## config.mk

```make
export PLATFORM = ihp-sg13g2
export DESIGN_NAME = nervous_channel_scheduler
export DESIGN_NICKNAME = d
export VERILOG_FILES = /design/src/rtl/health_pkg.sv /design/src/rtl/rr_arbiter.sv /design/src/rtl/nervous_channel_scheduler.sv
export SDC_FILE = /design/constraint.sdc
export NUM_CORES = 1
export LEC_CHECK = 0
export BUFFER_PORTS_ARGS = -buffer_cell sg13g2_buf_4
export CORE_MARGIN = 25
export CORE_UTILIZATION = 55
export CTS_CLUSTER_DIAMETER = 50
export DETAILED_ROUTE_END_ITERATION = 6
export HOLD_SLACK_MARGIN = 0.02
export PLACE_DENSITY = 0.86
export SLEW_MARGIN = 40
export SYNTH_ARGS = -nofsm -noshare
export SYNTH_HDL_FRONTEND = slang
export SYNTH_HIERARCHICAL = 1
export SYNTH_SLANG_ARGS = --single-unit
export TNS_END_PERCENT = 50
```

## constraint.sdc

```tcl
create_clock -name clock -period 1.1 [get_ports clock]
set_input_delay 0.165 -clock clock [delete_from_list [all_inputs] [get_ports clock]]
set_output_delay 0.165 -clock clock [all_outputs]
set_load 0.005 [all_outputs]
```

## src/rtl/health_pkg.sv

```systemverilog
`default_nettype none
// ============================================================================
//  Module      : health_pkg
//  Description : Shared result codes and FSM state encoding for the
//                nervous-shock channel scheduler.
//  Revision    : 1.0 - initial release
// ============================================================================
package health_pkg;

   // Detector abnormality codes
   localparam logic [1:0] CODE_NORMAL = 2'b00;
   localparam logic [1:0] CODE_MILD   = 2'b01;
   localparam logic [1:0] CODE_MOD    = 2'b10;
   localparam logic [1:0] CODE_SHOCK  = 2'b11;

   // Scheduler FSM states
   typedef enum logic [2:0] {
      ST_IDLE   = 3'd0,
      ST_LOAD   = 3'd1,
      ST_CLEAR  = 3'd2,
      ST_SHIFT  = 3'd3,
      ST_SETTLE = 3'd4,
      ST_REPORT = 3'd5
   } state_t;

   // Any code other than normal raises the channel alarm
   function automatic logic is_abnormal(input logic [1:0] code);
      return (code != CODE_NORMAL);
   endfunction

   // A shock code on a first scan triggers a confirming re-scan
   function automatic logic is_shock(input logic [1:0] code);
      return (code == CODE_SHOCK);
   endfunction

endpackage : health_pkg
`default_nettype wire

```

## src/rtl/rr_arbiter.sv

```systemverilog
`default_nettype none
// ============================================================================
//  Module      : rr_arbiter
//  Description : Combinational rotate-priority arbiter. Grants the first
//                requesting index at or after ptr, wrapping around.
//  Revision    : 1.0 - initial release
// ============================================================================
module rr_arbiter #(
   parameter int NUM_CH = 4
) (
   input  logic [NUM_CH-1:0]         req,
   input  logic [$clog2(NUM_CH)-1:0] ptr,
   output logic [$clog2(NUM_CH)-1:0] grant,
   output logic                      any_req
);

   localparam int c_cw = $clog2(NUM_CH);

   logic [NUM_CH-1:0] w_mask;
   logic [NUM_CH-1:0] w_hi;
   logic [NUM_CH-1:0] w_pool;
   logic [NUM_CH-1:0] w_onehot;

   // Prefer requests at or above ptr; fall back to the wrapped set, then
   // isolate the lowest set bit of the chosen pool and encode it.
   always_comb begin
      w_mask = '0;
      for (int i = 0; i < NUM_CH; i++) begin
         w_mask[i] = (i >= int'(ptr));
      end
      w_hi     = req & w_mask;
      w_pool   = (|w_hi) ? w_hi : req;
      w_onehot = w_pool & (~w_pool + NUM_CH'(1));
      grant    = '0;
      for (int i = 0; i < NUM_CH; i++) begin
         if (w_onehot[i]) begin
            grant = c_cw'(i);
         end
      end
   end

   assign any_req = |req;

endmodule : rr_arbiter
`default_nettype wire

```

## src/rtl/nervous_channel_scheduler.sv

```systemverilog
`default_nettype none
// ============================================================================
//  Module      : nervous_channel_scheduler
//  Description : Time-shares one serial nervous-shock detector among NUM_CH
//                sensor channels. Grants round-robin, serializes the window
//                MSB-first, samples the 2-bit result, re-scans once on a
//                shock code, and keeps sticky per-channel alarms.
//  Revision    : 1.0 - initial release
// ============================================================================
module nervous_channel_scheduler
   import health_pkg::*;
#(
   parameter int NUM_CH   = 4,
   parameter int WIN_BITS = 8,
   parameter int SETTLE   = 2
) (
   input  logic                         clock,
   input  logic                         reset,
   input  logic [NUM_CH-1:0]            ch_valid,
   input  logic [NUM_CH*WIN_BITS-1:0]   ch_data,
   output logic [NUM_CH-1:0]            ch_ready,
   output logic                         det_clear,
   output logic                         det_inputdata,
   input  logic [1:0]                   det_result,
   output logic                         res_valid,
   output logic [$clog2(NUM_CH)-1:0]    res_channel,
   output logic [1:0]                   res_code,
   output logic [NUM_CH-1:0]            alarm,
   input  logic [NUM_CH-1:0]            alarm_ack
);

   localparam int c_cw = $clog2(NUM_CH);
   localparam int c_bw = $clog2(WIN_BITS + 1);
   localparam int c_sw = $clog2(SETTLE + 1);

   state_t                r_state;
   logic [c_cw-1:0]       r_ptr;
   logic [c_cw-1:0]       r_grant;
   logic                  r_retry;
   logic [WIN_BITS-1:0]   r_window;
   logic [WIN_BITS-1:0]   r_shift;
   logic [c_bw-1:0]       r_bitcnt;
   logic [c_sw-1:0]       r_setcnt;

   logic [c_cw-1:0]       w_arb_grant;
   logic                  w_any_req;
   logic [WIN_BITS-1:0]   w_sel_data;
   logic [NUM_CH-1:0]     w_alarm_set;

   rr_arbiter #(
      .NUM_CH (NUM_CH)
   ) u_arb (
      .req     (ch_valid),
      .ptr     (r_ptr),
      .grant   (w_arb_grant),
      .any_req (w_any_req)
   );

   // Window of the currently granted channel
   always_comb begin
      w_sel_data = ch_data[int'(r_grant)*WIN_BITS +: WIN_BITS];
   end

   // Alarm set request: the reported code is held in res_code during REPORT
   always_comb begin
      w_alarm_set = '0;
      if (r_state == ST_REPORT && is_abnormal(res_code)) begin
         w_alarm_set = NUM_CH'(1) << r_grant;
      end
   end

   // Scheduler FSM; every strobe is registered on entry to the state it marks
   always_ff @(posedge clock) begin
      if (reset) begin
         r_state       <= ST_IDLE;
         r_ptr         <= '0;
         r_grant       <= '0;
         r_retry       <= 1'b0;
         r_window      <= '0;
         r_shift       <= '0;
         r_bitcnt      <= '0;
         r_setcnt      <= '0;
         ch_ready      <= '0;
         det_clear     <= 1'b0;
         det_inputdata <= 1'b0;
         res_valid     <= 1'b0;
         res_channel   <= '0;
         res_code      <= CODE_NORMAL;
      end else begin
         ch_ready      <= '0;
         det_clear     <= 1'b0;
         det_inputdata <= 1'b0;
         res_valid     <= 1'b0;
         case (r_state)
            ST_IDLE: begin
               if (w_any_req) begin
                  r_grant  <= w_arb_grant;
                  ch_ready <= NUM_CH'(1) << w_arb_grant;
                  r_state  <= ST_LOAD;
               end
            end
            ST_LOAD: begin
               r_window  <= w_sel_data;
               det_clear <= 1'b1;
               r_state   <= ST_CLEAR;
            end
            ST_CLEAR: begin
               // MSB goes out now; the shifter supplies the rest
               det_inputdata <= r_window[WIN_BITS-1];
               r_shift       <= r_window << 1;
               r_bitcnt      <= c_bw'(WIN_BITS - 1);
               r_state       <= ST_SHIFT;
            end
            ST_SHIFT: begin
               if (r_bitcnt != '0) begin
                  det_inputdata <= r_shift[WIN_BITS-1];
                  r_shift       <= r_shift << 1;
                  r_bitcnt      <= r_bitcnt - c_bw'(1);
               end else begin
                  r_setcnt <= c_sw'(SETTLE - 1);
                  r_state  <= ST_SETTLE;
               end
            end
            ST_SETTLE: begin
               if (r_setcnt != '0) begin
                  r_setcnt <= r_setcnt - c_sw'(1);
               end else begin
                  res_valid   <= 1'b1;
                  res_code    <= det_result;
                  res_channel <= r_grant;
                  r_state     <= ST_REPORT;
               end
            end
            ST_REPORT: begin
               if (is_shock(res_code) && !r_retry) begin
                  // Confirm a shock by re-scanning the latched window
                  r_retry   <= 1'b1;
                  det_clear <= 1'b1;
                  r_state   <= ST_CLEAR;
               end else begin
                  r_retry <= 1'b0;
                  r_ptr   <= (r_grant == c_cw'(NUM_CH - 1)) ? '0 : r_grant + c_cw'(1);
                  r_state <= ST_IDLE;
               end
            end
            default: begin
               r_state <= ST_IDLE;
            end
         endcase
      end
   end

   // Sticky alarms: a same-cycle set overrides the acknowledge
   always_ff @(posedge clock) begin
      if (reset) begin
         alarm <= '0;
      end else begin
         alarm <= (alarm & ~alarm_ack) | w_alarm_set;
      end
   end

endmodule : nervous_channel_scheduler
`default_nettype wire

```

Word-level counts from Yosys, hierarchy flattened
Cells that the tools add are included.
{"block": "word_totals", "in_bits": 44, "ff_bits": 45, "wordCells": 90}
{"block": "op_classes", "n_lt_le_gt_ge": 3, "bitwise_logic": 11, "n_reduce_logical": 19, "mux": 23, "shift": 3, "addsub": 4, "n_eq_ne": 12}
{"op": "indexed part select 32 x 6 -> 8 bit", "n": 1}
{"op": "case mux 3 bit (6 select lines)", "n": 1}
{"op": "case mux 8 bit (2 select lines)", "n": 1}
{"op": "AND 4 bit", "n": 3}
{"op": "two-way mux 2 bit", "n": 6}
{"op": "two-way mux 4 bit", "n": 3}
{"op": "two-way mux 3 bit", "n": 3}
{"op": "two-way mux 8 bit", "n": 1}
{"op": "inequality test 2 bit, second input constant", "n": 4}
{"op": "NOT 4 bit", "n": 2}
{"op": "case mux 4 bit (2 select lines)", "n": 1}
{"op": "AND reduction 2 bit", "n": 4}
{"op": "nonzero test 2 bit", "n": 4}
{"op": "OR reduction 4 bit", "n": 2}
{"op": "left shift 1 x 2 -> 4 bit, first input constant", "n": 2}
{"op": "equality test 3 x 2 -> 1 bit, second input constant", "n": 2}
{"op": "equality test 3 bit, second input constant", "n": 2}
{"op": "AND reduction 3 bit", "n": 2}
{"op": "NOT 1 bit", "n": 5}
{"op": "adder 4 x 1 -> 4 bit, second input constant", "n": 1}
{"op": "equality test 2 bit, second input constant", "n": 2}
{"op": ">= comparator 1 x 2 -> 1 bit, first input constant", "n": 2}
{"op": "two-way mux 1 bit", "n": 4}
{"op": "bitwise OR 4 bit", "n": 1}
{"op": "14 further kinds", "n": 16}

Longest topological paths before layout
Gate-level depths: netlist (run 1).
{"block": "logic_depth", "depth_word": 11, "mapped_depth": 6, "depth_no_buf": 6}

Hierarchy
Netlist (run 1), hierarchy kept.
{"module": "nervous_channel_scheduler", "n_inst": 1, "cells_per_inst": 230, "area_each_um2": 4267.4}
{"module": "rr_arbiter", "n_inst": 1, "cells_per_inst": 14, "area_each_um2": 132.5}

Worst setup path after synthesis (run 1)
Ideal clock, no wire load.
{"block": "synth_timing", "path_kind": "input to register", "start": "in ch_valid[3]", "end": "reg r_grant[1]", "arrival_time_ps": 759, "required_time_ps": 978, "cell_stages": 5, "path_slack_ps": 219, "n_path_buf": 0, "path_cell_list": "or4_2 > nor2b_1 > nand2_2 > mux2_1 > nor2_1"}
{"block": "synth_via", "elab_chain_len": 8}
{"element": "from (decl)", "line": "nervous_channel_scheduler.sv:19", "source": "input logic [NUM_CH-1:0] ch_valid,"}
{"element": "AND 4 bit", "line": "rr_arbiter.sv:31", "source": "w_hi = req & w_mask;"}
{"element": "OR reduction 4 bit", "line": "rr_arbiter.sv:32", "source": "w_pool = (|w_hi) ? w_hi : req;"}
{"element": "two-way mux 4 bit", "line": "rr_arbiter.sv:32"}
{"element": "NOT 4 bit", "line": "rr_arbiter.sv:33", "source": "w_onehot = w_pool & (~w_pool + NUM_CH'(1));"}
{"element": "adder 4 x 1 -> 4 bit", "line": "rr_arbiter.sv:33"}
{"element": "AND 4 bit", "line": "rr_arbiter.sv:33"}
{"element": "two-way mux 2 bit (2 in series)", "line": "rr_arbiter.sv:36", "source": "if (w_onehot[i]) begin"}
{"element": "to (signal assigned)", "line": "nervous_channel_scheduler.sv:97", "source": "r_grant <= w_arb_grant;"}
{"element": "to (decl)", "line": "nervous_channel_scheduler.sv:38", "source": "logic [c_cw-1:0] r_grant;"}
Several ways; a longest one is shown, not always the timed one.
A chain may end at the register's enable or synchronous reset.

Worst setup path in the final report (run 1)
{"block": "layout_timing", "start": "reg r_state[1]", "end": "reg r_shift[5]"}
{"block": "layout_via", "elab_chain_len": 3}
{"element": "from (decl)", "line": "nervous_channel_scheduler.sv:36", "source": "state_t r_state;"}
{"element": "from (signal assigned)", "line": "nervous_channel_scheduler.sv:75", "source": "r_state <= ST_IDLE;"}
{"element": "from (signal assigned)", "line": "nervous_channel_scheduler.sv:99", "source": "r_state <= ST_LOAD;"}
{"element": "from (signal assigned)", "line": "nervous_channel_scheduler.sv:105", "source": "r_state <= ST_CLEAR;"}
{"element": "equality test 3 x 2 -> 1 bit", "line": "nervous_channel_scheduler.sv:94", "source": "case (r_state)"}
{"element": "inequality test 2 bit (no line) / nonzero test 2 bit (equally long branches)"}
{"element": "AND reduction 2 bit (no line)"}
{"element": "to (signal assigned)", "line": "nervous_channel_scheduler.sv:110", "source": "r_shift <= r_window << 1;"}
{"element": "to (signal assigned)", "line": "nervous_channel_scheduler.sv:117", "source": "r_shift <= r_shift << 1;"}
{"element": "to (decl)", "line": "nervous_channel_scheduler.sv:41", "source": "logic [WIN_BITS-1:0] r_shift;"}
Several ways; a longest one is shown, not always the timed one.

==> results by group, run 1 <==
STA
  – Pins over their slew limit: 0
  – Shortest clock period the worst path allows after layout: approximately 1.0 ns
  – Setup WS post-layout: 0.0685 ns
  – Fraction of the cycle the final worst path needs: 93.8%
  – Headroom to the max-slew limit: slightly above 90%
  – Setup Viol. Count Final: 0
  – Number of max-fanout violations in the final report: 0
  – Fin Setup TNS: 0 ns
  – F_max: 969 MHz
  – Worst hold slack: 0.134 ns
  – Setup skew after layout: between 0.003 and 0.004 ns
  – Number of hold violations in the final report: 0
  – Setup repair after global routing missed its margin: no
  – Slew at the pin with the worst max-slew slack: 0.224 ns

Status
  – Outcome: finished clean

Clock network
  – Clock transition at the registers of the reported paths: 0.04 ns
  – CTS sink cnt: 44
  – Number of buffers on the longest clock path: 2
  – Clock insertion delay at the later pin of the skew report: 0.23 ns
  – Clock tree from TritonCTS: done
  – CTS H-tree depth: 3
  – Number of CTS-inserted buffers: 9
  – Clock Tree Root: sg13g2_buf_4
  – Number of buffers inserted for hold repair after clock tree synthesis: 0

Final layout
  – Number of nets in the layout: 411
  – Fill cells: 346
  – Final standard cell utilization of the core: 73.8%
  – Area of all placed cells without fillers: 0.00570 mm²
  – Fraction of layout instances using a drive strength above 1: 23.8%
  – Highest-count cells in the layout ignoring fill and taps: 70 x sg13g2_buf_4, 44 x sg13g2_tiehi, 43 x sg13g2_dfrbpq_1
  – ANT cells: 0
  – Most common cell after layout, fill and taps aside: sg13g2_buf_4
  – Final Instance Count excl. Fillers: 369
  – Synth-to-layout area growth: 29.4%

Job
  – Max-Cap Viols: 0

Drt
  – Remaining DRCs: 0
  – Initial DRC Count: 208
  – Post-detailed-routing wire length: 8590 µm
  – Detailed-routing iteration count for the pre-antenna-repair pass: 4
  – Via density per instance: roughly 5.6
  – Vias after detailed routing: 2059
  – Mean routed wirelength per cell: 23.3 µm
  – Routed Antenna Nets: 0

Placement
  – Routability congestion estimate from global placement: around 0.54
  – Placed instance area: 0.00550 mm²
  – Placement-stage worst setup slack: 0.0907 ns
  – I/O Buffers: a little under 60
  – Detail Placement HPWL: 6980 µm
  – Inst Count DP: 352

Setup path
  – Critical Path, Cell by Cell: nor2b_2, buf_2, nand3b_1, o21ai_1, a221oi_1
  – CP Launch Point: r_state[1]$_SDFFE_PP0P_
  – Required time at the endpoint of the critical path: 1.20 ns
  – Category of the worst setup path capture point: flip-flop
  – Reg-to-reg setup timing slack: 0.07 ns
  – End of the worst register-to-register path: r_shift[5]$_SDFFE_PP0P_
  – Worst Setup Start Kind: flip-flop
  – R2R depth: 5
  – Endpoint of the worst setup timing path: r_shift[5]$_SDFFE_PP0P_
  – CP arrival: 1.13 ns
  – Worst Path Class, Setup: reg2reg
  – Origin of the critical flop-to-flop path: r_state[1]$_SDFFE_PP0P_
  – Cell with the largest stage delay on the worst path: sg13g2_dfrbpq_1
  – Critical Path Fanout Max: 7
  – Delay of the slowest cell on the worst path: 0.27 ns

GRT
  – Wire length of the first global-routing pass: roughly 13000 µm
  – Number of global-route vias before repair: between 2000 and 2500
  – Grt total ovfl: 0
  – Pin count of the biggest net entering global routing: 9
  – Antenna violations before repair: 0
  – Overall track demand over capacity in global routing: roughly 6.2%

Synthesis
  – Seq/Total Area, Yosys: 49.0%
  – Cells taking the most area after synthesis: sg13g2_dfrbpq_1 49%, sg13g2_mux4_1 6.9%, sg13g2_nand2_1 5.4%, sg13g2_a21oi_1 4.9%, sg13g2_o21ai_1 4.7%
  – Number of library cell types mapped by synthesis: 33
  – Synthesized area divided by synthesized cell count: roughly 18 µm²
  – Register bit total from synthesis: 44
  – Top-area cell type share of the netlist area: between 40% and 50%
  – Cell count after synthesis: 244
  – Library cell with the largest summed area after synthesis: sg13g2_dfrbpq_1
  – Post-synthesis instance area: approximately 0.0044 mm²
  – Synthesis Warnings: 4
  – Top FF cell, synth: sg13g2_dfrbpq_1

Power and ir drop
  – Cell area power density: 630 mW/mm²
  – Standby leakage power: 163 nW
  – Final total power: 3.59 mW
  – Highest ir drop seen on vdd: 0.0110 V

Worst hold path
  – Hold path startpoint: alarm_ack[3]
  – Type of the most critical hold path: in2reg

Die
  – Initial Util: between 50% and 60%
  – Horiz. Die Dim: 139 µm
  – Taps Inserted: 0
  – Io pins: 59
  – Core region area: 0.00772 mm²
  – Vertical die dimension: 139 µm
  – Std-Cell Rows: 23
  – Overall die area: between 0.015 and 0.02 mm²
## metal layers
layer	up-vias	global-route usage, %	share of wire (%)	wire [µm]
Metal5	-	0	0.047	4
Metal4	2	0	2.4	205
Metal3	40	9.59	43	3710
Metal2	904	15.7	54	4660
Metal1	1113	-	-	-
## power by group
group | internal, mW | total, mW | switching, mW
Clock | 0.311 | 0.650 | 0.339
Combinational | 0.302 | 0.594 | 0.292
Sequential | 2.29 | 2.34 | 0.0557
## cell type report
type / instances / area [µm²] / area share, %
Clock inverter: 4 / 21.8 / 0.382
Clock buffer: 9 / 131 / 2.29
Tie cell: 44 / 319 / 5.61
Sequential cell: 44 / 2160 / 37.9
Inverter: 13 / 70.8 / 1.24
Timing Repair Buffer: 85 / 1070 / 18.8
Multi-Input combinational cell: 170 / 1930 / 33.8
## Yosys cell counts, types with 3 or more instances
master,count
sg13g2_nand3_1,5
sg13g2_nor2b_1,3
sg13g2_nand2_1,33
sg13g2_nor4_1,5
sg13g2_buf_8,7
sg13g2_o21ai_1,23
sg13g2_mux2_2,4
sg13g2_a21oi_1,24
sg13g2_inv_1,13
sg13g2_dfrbpq_1,44
sg13g2_a221oi_1,9
sg13g2_mux4_1,8
sg13g2_nand2b_1,7
sg13g2_and2_1,6
sg13g2_nor3_1,4
sg13g2_buf_1,5
sg13g2_nor2_1,9
sg13g2_mux2_1,3
sg13g2_nand3b_1,11
## sequential cells by signal, summed over array words and instances, names as in the netlist
signal         cells
alarm              4
r_grant            2
res_code           2
r_shift            7
r_retry            1
det_inputdata      1
res_valid          1
r_setcnt           2
r_state            3
r_bitcnt           4
r_ptr              2
det_clear          1
r_window           8
res_channel        2
ch_ready           4
## logic make-up after synthesis
| kind of cell | count (synthesis) | share of synthesized area (%) |
|---|---|---|
| other | 1 | 0.165 |
| XOR/XNOR | 1 | 0.330 |
| AO/OA/AOI/OAI | 60 | 13.7 |
| buffers and inverters | 29 | 7.26 |
| flip-flops | 44 | 49.0 |
| AND/OR/NAND/NOR | 94 | 19.5 |
| multiplexers | 15 | 9.98 |
## worst max-delay path: cells and delay by family (launching register included)
family          cells  cell delay, ns
simple gates        2            0.31
flops               1            0.27
buf+inv             1            0.15
compound gates      2            0.17
## what timing repair did
| action | 4_1_cts | 5_1_grt |
|---|---|---|
| resized for setup | 0 | 3 |
| setup buffers | 0 | 4 |
| endpoints found under the setup margin | 0 | 6 |
## worst min-delay path by stage
stage / to / slack (ns) / cells past startpoint
after floorplan: r_setcnt[1]$_SDFFE_PP0P_ / 0.27 / 2
after global placement: r_setcnt[1]$_SDFFE_PP0P_ / 0.29 / 2
after detailed placement: alarm[0]$_SDFF_PP0_ / 0.29 / 2
after CTS: alarm[3]$_SDFF_PP0_ / 0.12 / 4
after global routing: alarm[1]$_SDFF_PP0_ / 0.13 / 3
final: alarm[3]$_SDFF_PP0_ / 0.13 / 4
No activity file was read; power rests on OpenSTA's default activity.
==> run 2, diff against run 1 <==
- BUFFER_PORTS_ARGS: -buffer_cell sg13g2_buf_4 -> -buffer_cell sg13g2_buf_2
- CORE_MARGIN: 25 -> default
==> results by group, run 2 (synthesis gave the netlist of run 1 again) <==
Status
  – Outcome: finished clean

Placement
  – Detail Placement HPWL: 6440 µm
  – Routability congestion estimate from global placement: 0.584
  – Placed instance area: 0.00520 mm²
  – I/O Buffers: 58
  – Placement-stage worst setup slack: 0.0886 ns

STA
  – Headroom to the max-slew limit: between 80 and 90%
  – Setup skew after layout: 0.00593 ns
  – Setup WS post-layout: 0.0702 ns
  – Number of hold violations in the final report: 0
  – Setup repair after global routing missed its margin: no
  – Fin Setup TNS: 0 ns
  – Number of max-fanout violations in the final report: 0
  – Setup Viol. Count Final: 0
  – Slew at the pin with the worst max-slew slack: around 0.25 ns
  – Fraction of the cycle the final worst path needs: 93.6%
  – Shortest clock period the worst path allows after layout: 1.03 ns
  – F_max: 971 MHz
  – Pins over their slew limit: 0

GRT
  – Pin count of the biggest net entering global routing: 9
  – Antenna violations before repair: 0
  – Overall track demand over capacity in global routing: 7.27%
  – Wire length of the first global-routing pass: about 13000 µm
  – Number of global-route vias before repair: 2160
  – Grt total ovfl: 0

Final layout
  – Number of nets in the layout: 408
  – Final standard cell utilization of the core: just under 70%
  – Flip-flop count of the largest register after layout: 8
  – Largest register by flop count: r_window
  – Synth-to-layout area growth: 21.6%
  – Highest-count cells in the layout ignoring fill and taps: 63 x sg13g2_buf_2, 44 x sg13g2_tiehi, 43 x sg13g2_dfrbpq_1
  – ANT cells: 0
  – Fill cells: between 300 and 400
  – Largest regs: r_window (8), r_shift (7)
  – Area of all placed cells without fillers: 0.00535 mm²
  – Fraction of layout instances using a drive strength above 1: between 20 and 25%
  – Most common cell after layout, fill and taps aside: sg13g2_buf_2

Power and ir drop
  – Sw Pwr: 0.684 mW
  – Final total power: 3.54 mW
  – Switching Fraction: roughly 19%
  – Internal cell power: 2.85 mW
  – Cell area power density: 661 mW/mm²
  – Standby leakage power: 179 nW
  – Fraction of power consumed by the clock network: a little under a fifth
  – Highest ir drop seen on vdd: 0.00680 V
  – Combinational group share of total power: between 10% and 20%
  – Relative contribution of sequential cells to total power: 66.2%

Die
  – Io pins: 59
  – Vertical die dimension: 124 µm
  – Core region area: 0.00772 mm²
  – Taps Inserted: 0
  – Std-Cell Rows: 23
  – Horiz. Die Dim: around 120 µm
  – Overall die area: 0.0155 mm²
  – Initial Util: a little under three fifths

Setup path
  – R2R depth: 5
  – Critical Path Fanout Max: 8
  – Endpoint of the worst setup timing path: r_shift[7]$_SDFFE_PP0P_
  – Required time at the endpoint of the critical path: 1.17 ns
  – Reg-to-reg setup timing slack: 0.07 ns
  – Category of the worst setup path capture point: flip-flop
  – Worst Path Class, Setup: reg2reg
  – Origin of the critical flop-to-flop path: r_bitcnt[2]$_SDFFE_PP0P_
  – End of the worst register-to-register path: r_shift[7]$_SDFFE_PP0P_
  – CP Launch Point: r_bitcnt[2]$_SDFFE_PP0P_
  – Worst Setup Start Kind: flip-flop
  – CP arrival: 1.10 ns

Drt
  – Routed Antenna Nets: 0
  – Remaining DRCs: 0
  – Post-detailed-routing wire length: 7930 µm
  – Via density per instance: 5.51
  – Initial DRC Count: 123
  – Mean routed wirelength per cell: 21.7 µm
  – Vias after detailed routing: 2017
  – Detailed-routing iteration count for the pre-antenna-repair pass: 4

Clock network
  – Clock transition at the registers of the reported paths: 0.04 ns
  – Number of CTS-inserted buffers: 9
  – CTS sink cnt: 44
  – Number of buffers on the longest clock path: 2
  – Clock tree from TritonCTS: done
  – CTS H-tree depth: 3
  – Clock insertion delay at the later pin of the skew report: between 0.2 and 0.25 ns
  – Clock Tree Root: sg13g2_buf_4

Job
  – Max-Cap Viols: 0

Worst hold path
  – Type of the most critical hold path: in2reg
run 2: changes by cell type in the layout (fill, tap and decap cells not counted):
cell / change
sg13g2_buf_1: -1
sg13g2_nor3_1: +1
sg13g2_buf_4: -60
sg13g2_buf_2: +57
sg13g2_buf_8: +1
sg13g2_nor3_2: -1
run 2: worst min path at each step:
stage / startpoint / depth (start not counted) / endpoint
finish: reset / 2 / r_retry$_SDFFE_PP0P_
global route: reset / 2 / r_retry$_SDFFE_PP0P_
CTS: reset / 2 / r_retry$_SDFFE_PP0P_
detailed placement: r_setcnt[1]$_SDFFE_PP0P_ / 2 / r_setcnt[1]$_SDFFE_PP0P_
global placement: r_setcnt[1]$_SDFFE_PP0P_ / 2 / r_setcnt[1]$_SDFFE_PP0P_
floorplan: r_setcnt[1]$_SDFFE_PP0P_ / 2 / r_setcnt[1]$_SDFFE_PP0P_
run 2: per-layer routing:
layer / routed length (µm) / track usage (%)
Metal2: 4430 / 19.0
Metal3: 3240 / 10.9
Metal4: 246 / 0.273
Metal5: 12 / 0
run 2: timing repair:
action                     CTS  global route
setup endpoints to repair    0            12
setup buffers                0             0
resized for setup            0             1
hold buffers                 0             0
run 2: final cells by class:
class	instances	area, µm²	share of cell area, %
Sequential cell	44	2160	40.3
Tie cell	44	319	5.97
Clock inverter	4	21.8	0.407
Inverter	13	70.8	1.32
Multi-Input combinational cell	170	1920	35.8
Timing Repair Buffer	82	733	13.7
Clock buffer	9	131	2.44
run 2: metrics by stage:
step / instances / hold slack (ns)
finish: 366 / 0.0953
detailed placement: 353 / 0.284
global placement: 353 / 0.280
CTS: 366 / 0.0854
floorplan: 287 / 0.266
global route: 366 / 0.0801
run 2: critical path, cell delays in order (launching register included):
cell and delay (ns):
sg13g2_dfrbpq_1 0.21, sg13g2_or4_1 0.27, sg13g2_buf_4 0.12, sg13g2_nand3b_1 0.05
sg13g2_o21ai_1 0.07, sg13g2_a221oi_1 0.15
run 2: power groups by stage:
stage,Sequential (mW),Combinational (mW),Clock [mW]
6_report,2.34,0.545,0.651
4_1_cts,2.34,0.537,0.670
2_1_floorplan,2.35,0.431,0
3_3_place_gp,2.36,0.514,0
3_5_place_dp,2.37,0.533,0
5_1_grt,2.35,0.600,0.730
==> run 3, diff against run 2 <==
- BUFFER_PORTS_ARGS: -buffer_cell sg13g2_buf_2 -> default
- CORE_MARGIN: default -> 25
- CORE_UTILIZATION: 55 -> 60
- DONT_BUFFER_PORTS: default -> 1
- PLACE_DENSITY: 0.86 -> 0.79
==> results by group, run 3 (synthesis gave the netlist of run 1 again) <==
Power and ir drop
  – Highest ir drop seen on vdd: 0.00643 V
  – Final total power: roughly 3.5 mW
  – Standby leakage power: 156 nW
  – Cell area power density: slightly above 700 mW/mm²

Die
  – Overall die area: around 0.018 mm²
  – Vertical die dimension: 136 µm
  – Core region area: 0.00707 mm²
  – Horiz. Die Dim: 136 µm
  – Io pins: 59
  – Taps Inserted: 0
  – Std-Cell Rows: 22
  – Initial Util: approximately 62%

Drt
  – Routed Antenna Nets: 0
  – Mean routed wirelength per cell: around 25 µm
  – Vias after detailed routing: approximately 1900
  – Via density per instance: 5.94
  – Remaining DRCs: 0
  – Post-detailed-routing wire length: just under 8000 µm
  – Detailed-routing iteration count for the pre-antenna-repair pass: 4
  – Initial DRC Count: 93

Setup path
  – R2R depth: 5
  – CP arrival: 1.11 ns
  – Worst Path Class, Setup: reg2reg
  – Delay of the slowest cell on the worst path: around 0.24 ns
  – Cell with the largest stage delay on the worst path: sg13g2_a221oi_1
  – End of the worst register-to-register path: ch_ready[3]$_SDFF_PP0_
  – Critical Path Fanout Max: 4
  – Buf/Inv on CP: 1
  – Critical Path, Cell by Cell: nor2b_1, a21o_1, a221oi_1, inv_1, nor4_1
  – Cell class contributing the biggest share of worst-path delay: compound AO/OA/AOI/OAI gates
  – Origin of the critical flop-to-flop path: r_ptr[0]$_SDFFE_PP0P_
  – Reg-to-reg setup timing slack: 0.06 ns
  – Category of the worst setup path capture point: flip-flop
  – Worst Setup Start Kind: flip-flop
  – Required time at the endpoint of the critical path: 1.18 ns

Final layout
  – Flip-flop count of the largest register after layout: 8
  – Largest regs: r_window (8), r_shift (7)
  – Number of nets in the layout: about 350
  – Synth-to-layout area growth: 10.4%
  – Final standard cell utilization of the core: between 60% and 70%
  – ANT cells: 0
  – Fraction of layout instances using a drive strength above 1: 8.65%
  – Highest-count cells in the layout ignoring fill and taps: 44 x sg13g2_dfrbpq_1, 44 x sg13g2_tiehi, 33 x sg13g2_nand2_1
  – Largest register by flop count: r_window

Clock network
  – CTS sink cnt: 44
  – Clock Tree Root: sg13g2_buf_4
  – CTS H-tree depth: 3
  – Clock tree from TritonCTS: done
  – Clock transition at the registers of the reported paths: 0.04 ns
  – Clock insertion delay at the later pin of the skew report: ~0.23 ns
  – Number of CTS-inserted buffers: 9
  – Number of buffers on the longest clock path: 2

GRT
  – Grt total ovfl: 0
  – Overall track demand over capacity in global routing: under 10%
  – Antenna violations before repair: 0
  – Wire length of the first global-routing pass: 12100 µm
  – Number of global-route vias before repair: 1822
  – Pin count of the biggest net entering global routing: 33

STA
  – Shortest clock period the worst path allows after layout: roughly 1.0 ns
  – Pins over their slew limit: 0
  – Fraction of the cycle the final worst path needs: 94.4%
  – Number of max-fanout violations in the final report: 0
  – Setup WS post-layout: 0.0619 ns
  – Headroom to the max-slew limit: 90.3%
  – Number of hold violations in the final report: 0
  – Setup Viol. Count Final: 0
  – F_max: 963 MHz
  – Setup skew after layout: approximately 0.0053 ns
  – Slew at the pin with the worst max-slew slack: roughly 0.24 ns
  – Worst hold slack: 0.0636 ns

Worst hold path
  – Type of the most critical hold path: in2reg
  – Worst-case hold path end point: alarm[0]$_SDFF_PP0_
  – WHS Path Cells: 2
  – Hold path startpoint: alarm_ack[0]

Job
  – Max-Cap Viols: 0

Placement
  – Routability congestion estimate from global placement: 0.571
  – Detail Placement HPWL: 6060 µm
  – Placement-stage worst setup slack: 0.0816 ns
  – I/O Buffers: 0

Status
  – Outcome: finished clean
==> run 3: cell type report <==
type	count	area, µm²
fill	358	2210
sequential	44	2160
multi-input combinational	170	1920
tie	44	319
timing repair buffer	28	241
clock buffer	9	131
inverter	13	70.8
clock inverter	4	21.8
==> run 3: repair_timing <==
item | 4_1_cts | 5_1_grt
setup buffers | 0 | 2
endpoints found under the setup margin | 0 | 6
hold buffers | 1 | 0
hold endpoints to repair | 32 | 0
gates resized for setup | 0 | 3
==> run 3: how the worst max path moves through the flow <==
stage / from / end / slack (ns) / cells past startpoint
5_1_grt: r_ptr[0]$_SDFFE_PP0P_ / ch_ready[3]$_SDFF_PP0_ / -0.007 / 5
4_1_cts: r_ptr[0]$_SDFFE_PP0P_ / ch_ready[3]$_SDFF_PP0_ / 0.05 / 5
2_1_floorplan: ch_valid[3] / r_grant[1]$_SDFFE_PP0P_ / 0.22 / 5
6_report: r_ptr[0]$_SDFFE_PP0P_ / ch_ready[3]$_SDFF_PP0_ / 0.06 / 5
3_3_place_gp: r_bitcnt[0]$_SDFFE_PP0P_ / r_shift[7]$_SDFFE_PP0P_ / 0.14 / 5
3_5_place_dp: r_ptr[0]$_SDFFE_PP0P_ / ch_ready[3]$_SDFF_PP0_ / 0.08 / 5
==> run 3: stage by stage <==
step                setup TNS (ns)  cells  instance area, µm²
detailed placement               0    291                4630
global route              -0.00686    312                4860
CTS                              0    305                4800
floorplan                        0    287                4710
global placement                 0    291                4630
finish                           0    312                4860
==> run 3: metal layers <==
| metal | up-vias | track usage, % | wire [µm] |
|---|---|---|---|
| Metal3 | 16 | 9.92 | 3800 |
| Metal2 | 839 | 15.1 | 4040 |
| Metal4 | 0 | 0 | 70 |
| Metal1 | 997 | - | - |
| Metal5 | - | 0 | 0 |
==> run 3: report_power, final <==
group	internal (mW)	total, mW	switching [mW]
logic	0.207	0.474	0.267
registers	2.28	2.34	0.0563
clock network	0.311	0.668	0.356
